===== src/rtl/i2s_clock_gen.sv =====
// ---------------------------------------------------------------------------
// i2s_clock_gen
// Parametrised I2S/TDM bit-clock and frame-sync generator. Everything runs in
// the mclki domain: bclk is divided down from mclki, lrck marks the frame, and
// single-cycle strobes plus slot/bit indices let a serialiser stay in step.
//
// Ports
//   mclki          master clock (sole clock)
//   rst_n          synchronous reset, active low
//   enable         run request; dropping it stops cleanly at the end of the frame
//   cfg_bclk_half  mclki cycles per bclk half-period (0 treated as 1)
//   cfg_word_width bclk cycles per slot (clamped to 8..WORD_W_MAX)
//   cfg_slots      slots per frame (clamped to 1..TDM_MAX)
//   cfg_fs_mode    0/3 = 50% duty, 1 = one-bclk pulse, 2 = one-slot pulse
//   cfg_fs_invert  invert lrck while running
//   bclk, lrck     generated bit clock and frame sync
//   bclk_rise      high on the cycle bclk goes 0->1
//   bclk_fall      high on the cycle bclk goes 1->0
//   frame_start    high on the cycle the frame bit counter returns to 0
//   slot_idx       current slot within the frame
//   bit_idx        current bit within the slot, 0 = MSB
//   running        high while a frame is being generated (RUN or STOP)
// ---------------------------------------------------------------------------
module i2s_clock_gen #(
    parameter int DIV_W      = 8,
    parameter int WORD_W_MAX = 32,
    parameter int TDM_MAX    = 16
) (
    input  logic                          mclki,
    input  logic                          rst_n,
    input  logic                          enable,
    input  logic [DIV_W-1:0]              cfg_bclk_half,
    input  logic [5:0]                    cfg_word_width,
    input  logic [4:0]                    cfg_slots,
    input  logic [1:0]                    cfg_fs_mode,
    input  logic                          cfg_fs_invert,
    output logic                          bclk,
    output logic                          lrck,
    output logic                          bclk_rise,
    output logic                          bclk_fall,
    output logic                          frame_start,
    output logic [$clog2(TDM_MAX)-1:0]    slot_idx,
    output logic [$clog2(WORD_W_MAX)-1:0] bit_idx,
    output logic                          running
);

    localparam int SLOT_W = $clog2(TDM_MAX);
    localparam int BIT_W  = $clog2(WORD_W_MAX);
    localparam int FW     = $clog2(WORD_W_MAX * TDM_MAX + 1);

    localparam logic [5:0] W_MIN = 6'd8;
    localparam logic [5:0] W_LIM = 6'(WORD_W_MAX);
    localparam logic [4:0] S_LIM = 5'(TDM_MAX);

    typedef enum logic [1:0] {IDLE, RUN, STOP} state_t;

    state_t state, next_state;

    logic [DIV_W-1:0] h_c, h_q;
    logic [5:0]       w_c, w_q;
    logic [4:0]       s_c;
    logic [FW-1:0]    f_c, f_q;
    logic [1:0]       mode_q;
    logic             inv_q;

    logic [DIV_W-1:0] half_cnt;
    logic [FW-1:0]    fbit;
    logic [FW-1:0]    fbit_inc;
    logic [BIT_W-1:0] last_bit;

    logic tick, fall_evt, wrap, load_cfg;

    // Frame-sync level for a given frame bit position, before and after inversion.
    function automatic logic fs_level(input logic [FW-1:0] fb, input logic [FW-1:0] f,
                                      input logic [5:0] w, input logic [1:0] mode,
                                      input logic inv);
        logic lvl;
        case (mode)
            2'd1:    lvl = (fb == {FW{1'b0}});
            2'd2:    lvl = (fb < FW'(w));
            default: lvl = (fb >= (f >> 1));
        endcase
        return lvl ^ inv;
    endfunction

    // Clamp the live configuration into the legal range; only sampled into the
    // shadow registers at RUN entry and at frame wraps.
    always_comb begin
        h_c = (cfg_bclk_half == {DIV_W{1'b0}}) ? DIV_W'(1) : cfg_bclk_half;
        if (cfg_word_width < W_MIN)      w_c = W_MIN;
        else if (cfg_word_width > W_LIM) w_c = W_LIM;
        else                             w_c = cfg_word_width;
        if (cfg_slots == 5'd0)           s_c = 5'd1;
        else if (cfg_slots > S_LIM)      s_c = S_LIM;
        else                             s_c = cfg_slots;
        f_c = FW'(w_c) * FW'(s_c);
    end

    assign fbit_inc = fbit + FW'(1);
    assign last_bit = BIT_W'(w_q - 6'd1);

    // Next-state logic and the timing events that drive it. A wrap is the fall
    // edge that completes the last bit of the frame.
    always_comb begin
        next_state = state;
        tick       = 1'b0;
        fall_evt   = 1'b0;
        wrap       = 1'b0;
        if (state != IDLE) begin
            tick     = (half_cnt == h_q - DIV_W'(1));
            fall_evt = tick && bclk;
            wrap     = fall_evt && (fbit == f_q - FW'(1));
        end
        case (state)
            IDLE:    if (enable) next_state = RUN;
            RUN:     if (!enable) next_state = STOP;
            STOP: begin
                if (enable)    next_state = RUN;
                else if (wrap) next_state = IDLE;
            end
            default: next_state = IDLE;
        endcase
        load_cfg = ((state == IDLE) && enable) || (wrap && (next_state != IDLE));
    end

    // State register.
    always_ff @(posedge mclki) begin
        if (!rst_n) state <= IDLE;
        else        state <= next_state;
    end

    // Shadow configuration, so that mid-frame changes only land on a frame boundary.
    always_ff @(posedge mclki) begin
        if (!rst_n) begin
            h_q    <= '0;
            w_q    <= '0;
            f_q    <= '0;
            mode_q <= '0;
            inv_q  <= 1'b0;
        end else if (load_cfg) begin
            h_q    <= h_c;
            w_q    <= w_c;
            f_q    <= f_c;
            mode_q <= cfg_fs_mode;
            inv_q  <= cfg_fs_invert;
        end
    end

    // Divider, frame counters and registered outputs. Strobes are produced in
    // the same register stage as bclk so they line up with its edges. The new
    // frame's lrck level uses the freshly loaded configuration.
    always_ff @(posedge mclki) begin
        if (!rst_n) begin
            half_cnt    <= '0;
            bclk        <= 1'b0;
            lrck        <= 1'b0;
            bclk_rise   <= 1'b0;
            bclk_fall   <= 1'b0;
            frame_start <= 1'b0;
            fbit        <= '0;
            slot_idx    <= '0;
            bit_idx     <= '0;
            running     <= 1'b0;
        end else begin
            bclk_rise   <= 1'b0;
            bclk_fall   <= 1'b0;
            frame_start <= 1'b0;
            running     <= (next_state != IDLE);
            if (state == IDLE) begin
                half_cnt    <= '0;
                bclk        <= 1'b0;
                fbit        <= '0;
                slot_idx    <= '0;
                bit_idx     <= '0;
                frame_start <= enable;
                lrck        <= enable ? fs_level({FW{1'b0}}, f_c, w_c, cfg_fs_mode, cfg_fs_invert)
                                      : 1'b0;
            end else if (wrap && (next_state == IDLE)) begin
                half_cnt  <= '0;
                bclk      <= 1'b0;
                bclk_fall <= 1'b1;
                fbit      <= '0;
                slot_idx  <= '0;
                bit_idx   <= '0;
                lrck      <= 1'b0;
            end else begin
                if (tick) begin
                    half_cnt  <= '0;
                    bclk      <= ~bclk;
                    bclk_rise <= ~bclk;
                    bclk_fall <= bclk;
                end else begin
                    half_cnt <= half_cnt + DIV_W'(1);
                end
                if (wrap) begin
                    fbit        <= '0;
                    slot_idx    <= '0;
                    bit_idx     <= '0;
                    frame_start <= 1'b1;
                    lrck        <= fs_level({FW{1'b0}}, f_c, w_c, cfg_fs_mode, cfg_fs_invert);
                end else if (fall_evt) begin
                    fbit <= fbit_inc;
                    lrck <= fs_level(fbit_inc, f_q, w_q, mode_q, inv_q);
                    if (bit_idx == last_bit) begin
                        bit_idx  <= '0;
                        slot_idx <= slot_idx + SLOT_W'(1);
                    end else begin
                        bit_idx <= bit_idx + BIT_W'(1);
                    end
                end
            end
        end
    end

endmodule


===== config.mk =====
export PLATFORM = asap7
export DESIGN_NAME = i2s_clock_gen
export DESIGN_NICKNAME = d
export VERILOG_FILES = /design/src/rtl/i2s_clock_gen.sv
export SDC_FILE = /design/constraint.sdc
export NUM_CORES = 1
export LEC_CHECK = 0
export ABC_AREA = 1
export BUFFER_PORTS_ARGS = -buffer_cell BUFx4_ASAP7_75t_R
export CORE_MARGIN = 1
export CORE_UTILIZATION = 57
export CORNER = WC
export DETAILED_ROUTE_END_ITERATION = 16
export PLACE_DENSITY = 0.77
export SYNTH_ARGS = -nofsm -noshare
export SYNTH_HDL_FRONTEND = slang
export SYNTH_SLANG_ARGS = --single-unit

===== constraint.sdc =====
# times in ps, capacitances in fF
create_clock -name mclki -period 2580 [get_ports mclki]
set_input_delay 387 -clock mclki [delete_from_list [all_inputs] [get_ports mclki]]
set_output_delay 387 -clock mclki [all_outputs]
set_load 0.5 [all_outputs]

# --- After elaboration in Yosys (flattened, before gate mapping) ---
# Cells that the tools add are included.
totals:
  regBits: 62
  in_bits: 25
  out_inout_bits: 15
  word_cells: 103
op_classes:
  add_sub_neg: 7
  n_mul: 1
  n_lt_le_gt_ge: 7
  n_eq_ne: 9
  n_mux: 37
  bitwise: 6
  reduce_logical: 20
op_table:
  columns: ["cell", "count"]
  rows:
  - ["$mux W1", 24]
  - ["$mux W5", 3]
  - ["$mux W6", 2]
  - ["$reduce_or A4 Y1", 3]
  - ["$add A10 B1 Y10 const B", 1]
  - ["$eq A10 B10 Y1", 1]
  - ["$ge A10 B9 Y1", 1]
  - ["$logic_not A10 Y1", 1]
  - ["$lt A10 B6 Y1", 1]
  - ["$mul A6 B5 Y10", 1]
  - ["$sub A10 B1 Y10 const B", 1]
  - ["$ge A1 B9 Y1 const A", 1]
  - ["$add A8 B1 Y8 const B", 1]
  - ["$eq A8 B8 Y1", 1]
  - ["$logic_not A8 Y1", 1]
  - ["$mux W2", 4]
  - ["$mux W8", 1]
  - ["$sub A8 B1 Y8 const B", 1]
  - ["$eq A2 B1 Y1 const B", 3]
  - ["$eq A2 B2 Y1 const B", 3]
  - ["$gt A6 B6 Y1 const B", 1]
  - ["$lt A1 B6 Y1 const A", 1]
  - ["$lt A6 B4 Y1 const B", 1]
  - ["$pmux W2 S3", 1]
  - ["other kinds (17)", 28]

# --- Longest topological paths before layout ---
# Gate-level depths: netlist (run 1).
logic_depth:
  word_depth: 18
  mapped_depth: 18
  depth_no_buf: 17

# --- Worst setup path after synthesis (run 1) ---
# Ideal clock, no wire load.
synth_timing:
  kind: "input-to-reg"
  start: "in cfg_word_width[4]"
  end: "reg f_q[7]"
  arrival_ps: 1117.7
  setup_slack_ps: 1432.4
  cell_stages: 17
  path_buffers: 1
  path_cell_list: "INVx1 NAND2x1 AND3x1 AO22x1 AND3x1 BUFx2 NOR2x1 FAx1 INVx1 FAx1 FAx1 INVx1 OA21x2 OAI21x1 XNOR2x2 OAI21x1 AOI21x1"
synth_between:
  elab_chain_len: 4
synth_rtl:
  columns: ["item", "line_no", "rtl"]
  rows:
  - ["from (decl)", "33", "input logic [5:0] cfg_word_width,"]
  - ["$gt A6 B6 Y1", "91", "else if (cfg_word_width > W_LIM) w_c = W_LIM;"]
  - ["$mux W6", "91", null]
  - ["$mux W6 *", "90", "if (cfg_word_width < W_MIN) w_c = W_MIN;"]
  - ["$mul A6 B5 Y10 *", "96", "f_c = FW'(w_c) * FW'(s_c);"]
  - ["to (signal assigned)", "137", "f_q <= '0;"]
  - ["to (signal assigned)", "143", "f_q <= f_c;"]
  - ["to (decl)", "62", "logic [FW-1:0] f_c, f_q;"]
# Every way passes the cells marked *; elsewhere a longest branch is shown, timed or not.
# A chain may end at the register's enable or synchronous reset.

# --- Worst setup path after layout (run 1) ---
# Same ends and word-level chain as after synthesis.

==> impl_results.md, run 1 <==
* R2R depth at 13
* Proportion of layout cells with a drive suffix above 1 at 24.5%
* Status: completed
* Synth Cell Area at 92.1 sq um
* Residual DRC at 0
* Buffers and inverters on the worst path at 4
* Row cnt at 46
* # IOs at 40
* Overflow after GRT at 0
* Fin. Hold Viols at 0
* Final net count at 817
* RSZ-0062 raised after global routing: false
* CORE AREA at 157 sq um
* Final setup vio count at 0
* CTS root buffer: BUFx4
* Post-synthesis sequential area ratio at 19.6%
* CTS H-tree lvls at 3
* Port bufs at 39
* WS Path Type: in -> reg
* Cell family with most CP delay: adder cells
* FILL cells at 843
* Grt M3 use at 19.5%
* Critical-path top delay cell: FAx1
* Worst-case clock buffer depth at 2
* CTS resizes at 0
* TritonCTS clock tree: done
* Actual slew at the worst max-slew pin at 259 ps
* Setup TNS at 0 ps
* Post-CTS setup buffer count at 0
* Worst Hold Class: reg -> reg
* Most used flip-flop cell after synthesis: DFFHQNx1
* Fraction of registers with async set/reset at 0%
* Vias per inst at 6.86
* Cts bufs inserted at 9
* Slew Viols, Final at 0
* Most frequent cells in the layout: INVx1, AOI21x1, OAI21x1, NOR2x1, NAND2x1
* Via count at 6058
* Yosys cell types at 42
* Vias in the first global route at 5850
* Worst setup EP type: flop
* Starting Density at 58.7%
* Max Cap Viol at 0
* Syn avg cell area at 0.120 sq um
* Leakage power at 1180 nW
* Placer Congestion at 0.530
* Critical path's largest stage delay at 152 ps
* Commonest non-fill, non-tap cell in the layout: INVx1
* Post-DP HPWL at 1310 microns
* Fmax at 877 MHz
* Synthesis-to-layout area growth at 5.42%
* GRT Max-Usage Layer: M2
* Antenna cells at 0
* # clock sinks at 62
* Max FO, Critical Path at 6
* Syn nets at 799
* Period utilization at 44.2%
* Worst vdd ir at 0.293 mV
* DP Area at 95.0 sq um
* Die H at 14.7 microns
* Setup Skew at 8.29 ps
* Min Tclk post-route at 1141 ps
* #FFs+latches synth at 62
* Required @ worst endpoint at 2647 ps
* WP depth at 17
* Clock-pin slew on the worst setup and hold paths at 35 ps
* Wire per inst at 1.76 microns
* Hold depth at 2
* DRT Wirelength at 1550 microns
* Worst Setup Start Kind: input pin
* Total GRT Usage at 9.47%
* Iter 0 DRT Violations at 138
* Synth warn at 1
* Synthesized instance count at 768
* Skew-Pair Late Insertion Delay at 94 ps
* CP cell instances: BUFx4 -> INVx1 -> NAND2x1 -> AND3x1 -> AO22x1 -> AND3x1 -> NOR2x1 -> FAx1 -> INVx1 -> FAx1 -> FAx1 -> INVx1 -> OA21x2 -> OAI21x1 -> XNOR2x2 -> OAI21x1 -> AOI21x1
* Chip width at 14.7 microns
* Slew Limit Headroom at 19.1%
* First-pass GRT wire length at 2670 microns
* Remaining antenna violation count at 0
* M4 Resource Use GR at 2.27%
* Final Cell Area at 97.0 sq um
* GR Util M2 at 22.0%
* Largest net degree at the start of global routing at 29
* Pwr Density at 644 nW/um^2
* Post-CTS Hold Buffers at 0
* 1st-pass router iterations at 4
* Arrival time of the worst setup path at 1208 ps
* Die ar. at 216 sq um
## cell usage after synthesis (3+ instances only)
master | instances | share of area [%]
NAND3x1 | 46 | 8.0
NOR2x1 | 69 | 6.6
XOR2x2 | 37 | 6.4
AND2x2 | 33 | 3.1
NAND3x2 | 4 | 1.3
FAx1 | 6 | 1.3
NAND2x1 | 67 | 6.4
NOR2x2 | 5 | 0.79
NOR3x1 | 19 | 3.3
AND4x1 | 3 | 0.33
OA211x2 | 4 | 0.51
OAI21x1 | 74 | 9.4
BUFx3 | 6 | 0.57
BUFx2 | 19 | 1.5
BUFx12f | 4 | 1.1
OA21x2 | 6 | 0.67
AND2x4 | 4 | 0.63
DFFHQNx1 | 62 | 20
NOR3x2 | 3 | 0.95
INVx1 | 114 | 5.4
AOI21x1 | 74 | 9.4
AND3x1 | 26 | 2.5
XNOR2x2 | 10 | 1.7
AO21x1 | 20 | 1.9
OR3x1 | 9 | 0.86
NAND2x2 | 7 | 1.1
INVx2 | 6 | 0.38
BUFx6f | 7 | 1.1
OR2x2 | 5 | 0.48
## report_power, final
group	total (mW)	internal [mW]	switching, mW
clock	0.0193	0.0101	0.00920
combinational	0.0190	0.00745	0.0106
sequential	0.0242	0.0231	0.000930
total	0.0625	0.0407	0.0207
## metal layers
layer  wire [microns]  vias up
M6                  0        0
M2                626     3324
M7                  0        -
M4                103       26
M1                  -     2489
M3                796      219
M5                 27        0
## flip-flops by register name, indices dropped and copies added (netlist names), 2 cells and up
name / cells
f_q: 10
half_cnt: 8
bit_idx: 5
mode_q: 2
fbit: 10
w_q: 6
state: 2
slot_idx: 4
h_q: 8
## area by class of cell
class                   instances  area (sq um)  share of cell area (%)
flip-flops and latches         62          18.1                    18.6
clock buffers                  11          1.56                    1.61
clock inverters                 5         0.452                   0.466
repair buffers                 44          4.34                    4.48
multi-input cells             547          64.4                    66.4
well taps                      92          2.68                    2.76
inverters                     122          5.53                    5.69
## final timing paths
path	from	end	slack, ps
max	cfg_word_width[4]	f_q[7]	1439
min	lrck	lrck	101
max reg2reg	h_q[1]	w_q[0]	1764
min reg2reg	lrck	lrck	101
## tightest hold or removal path, cell delays in order (launching register included)
cell      delay, ps
DFFHQNx1         79
AO21x1           33
AOI21x1          14
## kinds of logic after synthesis
logic type / Yosys count / share of synthesized area [%]
buf+inv: 159 / 10.4
fa+ha+maj: 8 / 1.62
simple gates: 303 / 36.6
flops: 62 / 19.6
compound gates: 189 / 23.6
xor+xnor: 47 / 8.19
## stage by stage
step / total power, mW / utilization (%) / cells / worst slack (ps) / hold slack, ps
2_1_floorplan: 0.0420 / - / 768 / 1432 / 95.0
3_3_place_gp: 0.0438 / 60.6 / 867 / 1372 / 101
3_5_place_dp: 0.0441 / 60.6 / 867 / 1344 / 101
4_1_cts: 0.0628 / 61.8 / 883 / 1443 / 102
5_1_grt: 0.0646 / 61.8 / 883 / 1408 / 106
6_report: 0.0625 / 61.8 / 883 / 1439 / 101
Power figures use the tool's default switching activity.
==> run 2, diff against run 1 <==
Settings changed: CORE_UTILIZATION 57 to 56, PLACE_DENSITY 0.77 to 0.79.
Clock period 2580 ps to 950 ps, I/O delays scaled along.
==> impl_results.md, run 2 (synthesis results as in run 1) <==
* Status: completed
* Worst vdd ir at 0.543 mV
* Period utilization at 85.8%
* CTS resizes at 0
* DP Area at 95.3 sq um
* Overflow after GRT at 0
* Worst-case clock buffer depth at 2
* Residual DRC at 0
* GR Util M2 at 20.6%
* Chip width at 14.8 microns
* Max FO, Critical Path at 6
* Setup Skew at 6.24 ps
* Die H at 14.8 microns
* Cts bufs inserted at 9
* # clock sinks at 62
* Setup TNS at 0 ps
* Iter 0 DRT Violations at 76
* Die ar. at 220 sq um
* CORE AREA at 162 sq um
* Leakage power at 1170 nW
* Post-CTS Hold Buffers at 0
* Most frequent cells in the layout: INVx1, AOI21x1, OAI21x1, NOR2x1, NAND2x1
* Worst Hold Class: in -> reg
* Via count at 6090
* DRT Wirelength at 1600 microns
* Max Cap Viol at 0
* Port bufs at 39
* Slew Limit Headroom at 18.4%
* First-pass GRT wire length at 2710 microns
* Grt M3 use at 19.7%
* Pwr Density at 1640 nW/um^2
* Clock-pin slew on the worst setup and hold paths at 31 ps
* Min Hold Slack at 88.2 ps
* Antenna cells at 0
* Skew-Pair Late Insertion Delay at 92 ps
* M4 Resource Use GR at 1.99%
* Pwr Total at 159 uW
* Post-DP HPWL at 1330 microns
* WS Path Type: in -> reg
* Placer Congestion at 0.574
* Core Util, Final at 59.9%
* Final Cell Area at 96.9 sq um
* Final net count at 819
* Fin. Hold Viols at 0
* Required @ worst endpoint at 1028 ps
* Slew Viols, Final at 0
* 1st-pass router iterations at 4
* Largest registers: f_q x10, fbit x10
* CTS H-tree lvls at 3
* Commonest non-fill, non-tap cell in the layout: INVx1
* Wire per inst at 1.80 microns
* TritonCTS clock tree: done
* # IOs at 40
* Remaining antenna violation count at 0
* Largest net degree at the start of global routing at 28
* Total GRT Usage at 9.19%
* RSZ-0062 raised after global routing: false
* CTS root buffer: BUFx4
* Synthesis-to-layout area growth at 5.29%
* Vias per inst at 6.87
* Worst setup EP type: flop
* Vias in the first global route at 6004
* Fmax at 1230 MHz
* Starting Density at 56.9%
* Min Tclk post-route at 815 ps
* Post-CTS setup buffer count at 0
* GRT Max-Usage Layer: M2
* Arrival time of the worst setup path at 893 ps
* Worst Setup Start Kind: input pin
* Final setup vio count at 0
* Proportion of layout cells with a drive suffix above 1 at 24.7%
* Row cnt at 47
* Actual slew at the worst max-slew pin at 261 ps
-- run 2: worst paths after layout --
kind | start | endpoint | slack [ps] | depth (start not counted)
setup reg to reg | f_q[1] | w_q[0] | 175 | 13
setup / recovery | cfg_word_width[4] | f_q[7] | 135 | 18
hold reg to reg | lrck | lrck | 100 | 2
hold / removal | cfg_bclk_half[4] | h_q[4] | 88 | 3
-- run 2: report_power, final --
part / internal [mW] / switching, mW / leakage, nW / total, mW
Sequential: 0.0630 / 0.00251 / 161 / 0.0657
Clock: 0.0222 / 0.0209 / 25.7 / 0.0431
Combinational: 0.0204 / 0.0287 / 987 / 0.0501
-- run 2: layer usage --
metal	wire length, microns	part of all wire, %
M2	620	39
M3	839	52
M4	113	7.1
M5	27	1.7
M6	0	0
M7	0	0
-- run 2: final cells by class --
class	instances	area (sq um)
tap	94	2.74
sequential	62	18.1
clock buffer	16	1.60
inverter	122	5.53
fill	814	64.8
timing repair buffer	46	4.58
multi-input combinational	547	64.4
-- run 2: critical path, stage by stage --
cell and delay [ps]:
BUFx4 27, INVx1 21, NAND2x1 42, AND3x1 75
AO22x1 58, AND3x1 57, NOR2x1 28, FAx1 84
INVx1 27, FAx1 60, BUFx2 45, FAx1 36
INVx1 31, OA21x2 43, OAI21x1 20, XNOR2x2 57
OAI21x1 14, AOI21x1 24
-- run 2: metrics by stage --
stage	std cells	setup slack (ps)
CTS	887	140
global route	887	103
detailed placement	871	46.3
global placement	871	59.6
floorplan	768	46.9
finish	887	135
==> run 3, diff against run 2 <==
==> constraint.sdc (replaced) <==
# times in ps, capacitances in fF
create_clock -name mclki -period 670 [get_ports mclki]
set_input_delay 33.5 -clock mclki [delete_from_list [all_inputs] [get_ports mclki]]
set_output_delay 33.5 -clock mclki [all_outputs]
set_load 0.5 [all_outputs]
==> impl_results.md, run 3 (synthesis results as in run 1) <==
* Chip width at 14.8 microns
* Iter 0 DRT Violations at 113
* Most frequent cells in the layout: INVx1, AOI21x1, OAI21x1, NOR2x1, NAND2x1
* RSZ-0062 raised after global routing: false
* FILL cells at 821
* CP startpoint: h_q[1]
* Period utilization at 95.6%
* Row cnt at 47
* Post-DP HPWL at 1370 microns
* DRT Wirelength at 1630 microns
* Largest net degree at the start of global routing at 30
* Cts bufs inserted at 9
* Final setup vio count at 0
* Arrival time of the worst setup path at 705 ps
* Status: completed
* Max FO, Critical Path at 16
* Buffers and inverters on the worst path at 1
* Vias in the first global route at 6203
* Actual slew at the worst max-slew pin at 270 ps
* M4 WL at 94 microns
* Pre-CTS setup slack at -42.9 ps
* WS Path Type: reg -> reg
* Worst setup endpoint: w_q[0]
* Critical path's largest stage delay at 130 ps
* Min Hold Slack at 5.02 ps
* R2R depth at 12
* Vias per inst at 6.63
* Critical-path top delay cell: DFFHQNx1
* Core Util, Final at 64.2%
* Required @ worst endpoint at 734 ps
* Remaining antenna violation count at 0
* Synthesis-to-layout area growth at 12.7%
* Storage cell area at 18.1 sq um
* # IOs at 40
* CP cell instances: NAND2x2 -> OAI21x1 -> NAND3x1 -> AOI21x1 -> NAND3x2 -> NOR3x2 -> NAND3x1 -> OAI21x1 -> AOI21x1 -> BUFx6f -> OAI21x1 -> AOI21x1
* Commonest non-fill, non-tap cell in the layout: INVx1
* Setup TNS at 0 ps
* Clock-pin slew on the worst setup and hold paths at 36 ps
* Pwr Density at 2630 nW/um^2
* Setup Skew at 7.32 ps
* Proportion of layout cells with a drive suffix above 1 at 31.4%
* Worst R2R Start: h_q[1]
* Antenna cells at 0
* Worst Setup Start Kind: flop
* WP depth at 12
* Worst Hold Class: in -> reg
* Slack of the critical path at 29.3 ps
* Area of the multi-input gates at 64.8 sq um
* Reg2Reg Setup Slack at 29 ps
* Die H at 14.8 microns
* Placed instance count at 917
* Placer Congestion at 0.552
* Via count at 6302
* Largest registers: f_q x10, fbit x10
* Total GRT Usage at 9.34%
* Leakage power at 1310 nW
* Starting Density at 56.9%
* First-pass GRT wire length at 2770 microns
* CTS resizes at 0
* M3 wire len at 865 microns
* Cell family with most CP delay: simple AND/OR/NAND/NOR gates
* Worst-case clock buffer depth at 2
* Skew-Pair Late Insertion Delay at 94 ps
* Final non-filler cell total at 951
* Max Cap Viol at 0
* Port bufs at 39
* M2 WL at 640 microns
* Die ar. at 220 sq um
* Final net count at 883
* 1st-pass router iterations at 4
* Worst vdd ir at 1.07 mV
* Residual DRC at 0
* Min Tclk post-route at 641 ps
* RR Endpoint: w_q[0]
* Wire per inst at 1.71 microns
* # clock sinks at 62
* CORE AREA at 162 sq um
* TritonCTS clock tree: done
* Slew Limit Headroom at 15.6%
* Fin. Hold Viols at 0
* CTS root buffer: BUFx4
* Overflow after GRT at 0
* Fmax at 1560 MHz
* Worst setup EP type: flop
* Slew Viols, Final at 0
* CTS H-tree lvls at 3
## run 3: cell count changes in the layout (fill, tap and decap cells not counted), sizes merged
cell  previous run  this run
BUF             62       126
## run 3: stage by stage
step	cell area [sq um]	power (mW)
floorplan	92.9	0.160
detailed placement	99.5	0.171
global route	104	0.280
global placement	99.5	0.170
CTS	103	0.274
finish	104	0.273
## run 3: timing repair
| item | in CTS | in global routing |
|---|---|---|
| setup endpoints to repair | 0 | 0 |
| hold buffers | 13 | 5 |
| setup buffers | 0 | 0 |
| endpoints found under the hold margin | 15 | 5 |
## run 3: layout make-up
cell class              instances  area share [%]
repair buffers                110            9.10
well taps                      94            2.64
inverters                     122            5.52
multi-input cells             547            62.5
clock buffers                  16            2.85
flip-flops and latches         62            17.4
## run 3: layer usage
layer  vias up  GRT usage, %  part of all wire (%)
M7           -             0                     0
M2        3424          20.8                    39
M6           0             0                     0
M4          28          1.96                   5.8
M5           0          2.00                   1.8
M1        2620             -                     -
M3         230          20.2                    53
## run 3: report_power, final
group	total, mW	switching, mW	internal [mW]	leakage, nW
logic	0.0765	0.0429	0.0325	1090
registers	0.0925	0.00313	0.0892	161
clock network	0.104	0.0337	0.0706	59.2
## run 3: how the worst min path moves through the flow
stage / to / depth (start not counted) / from
3_3_place_gp: h_q[1] / 3 / cfg_bclk_half[1]
5_1_grt: h_q[5] / 4 / cfg_bclk_half[5]
2_1_floorplan: h_q[1] / 2 / cfg_bclk_half[1]
6_report: h_q[5] / 4 / cfg_bclk_half[5]
3_5_place_dp: h_q[1] / 3 / cfg_bclk_half[1]
4_1_cts: h_q[7] / 4 / cfg_bclk_half[7]
## run 3: worst min-delay path, cell delays in order
cell	delay (ps)
BUFx2	23
BUFx4	39
OAI21x1	12
AOI21x1	14
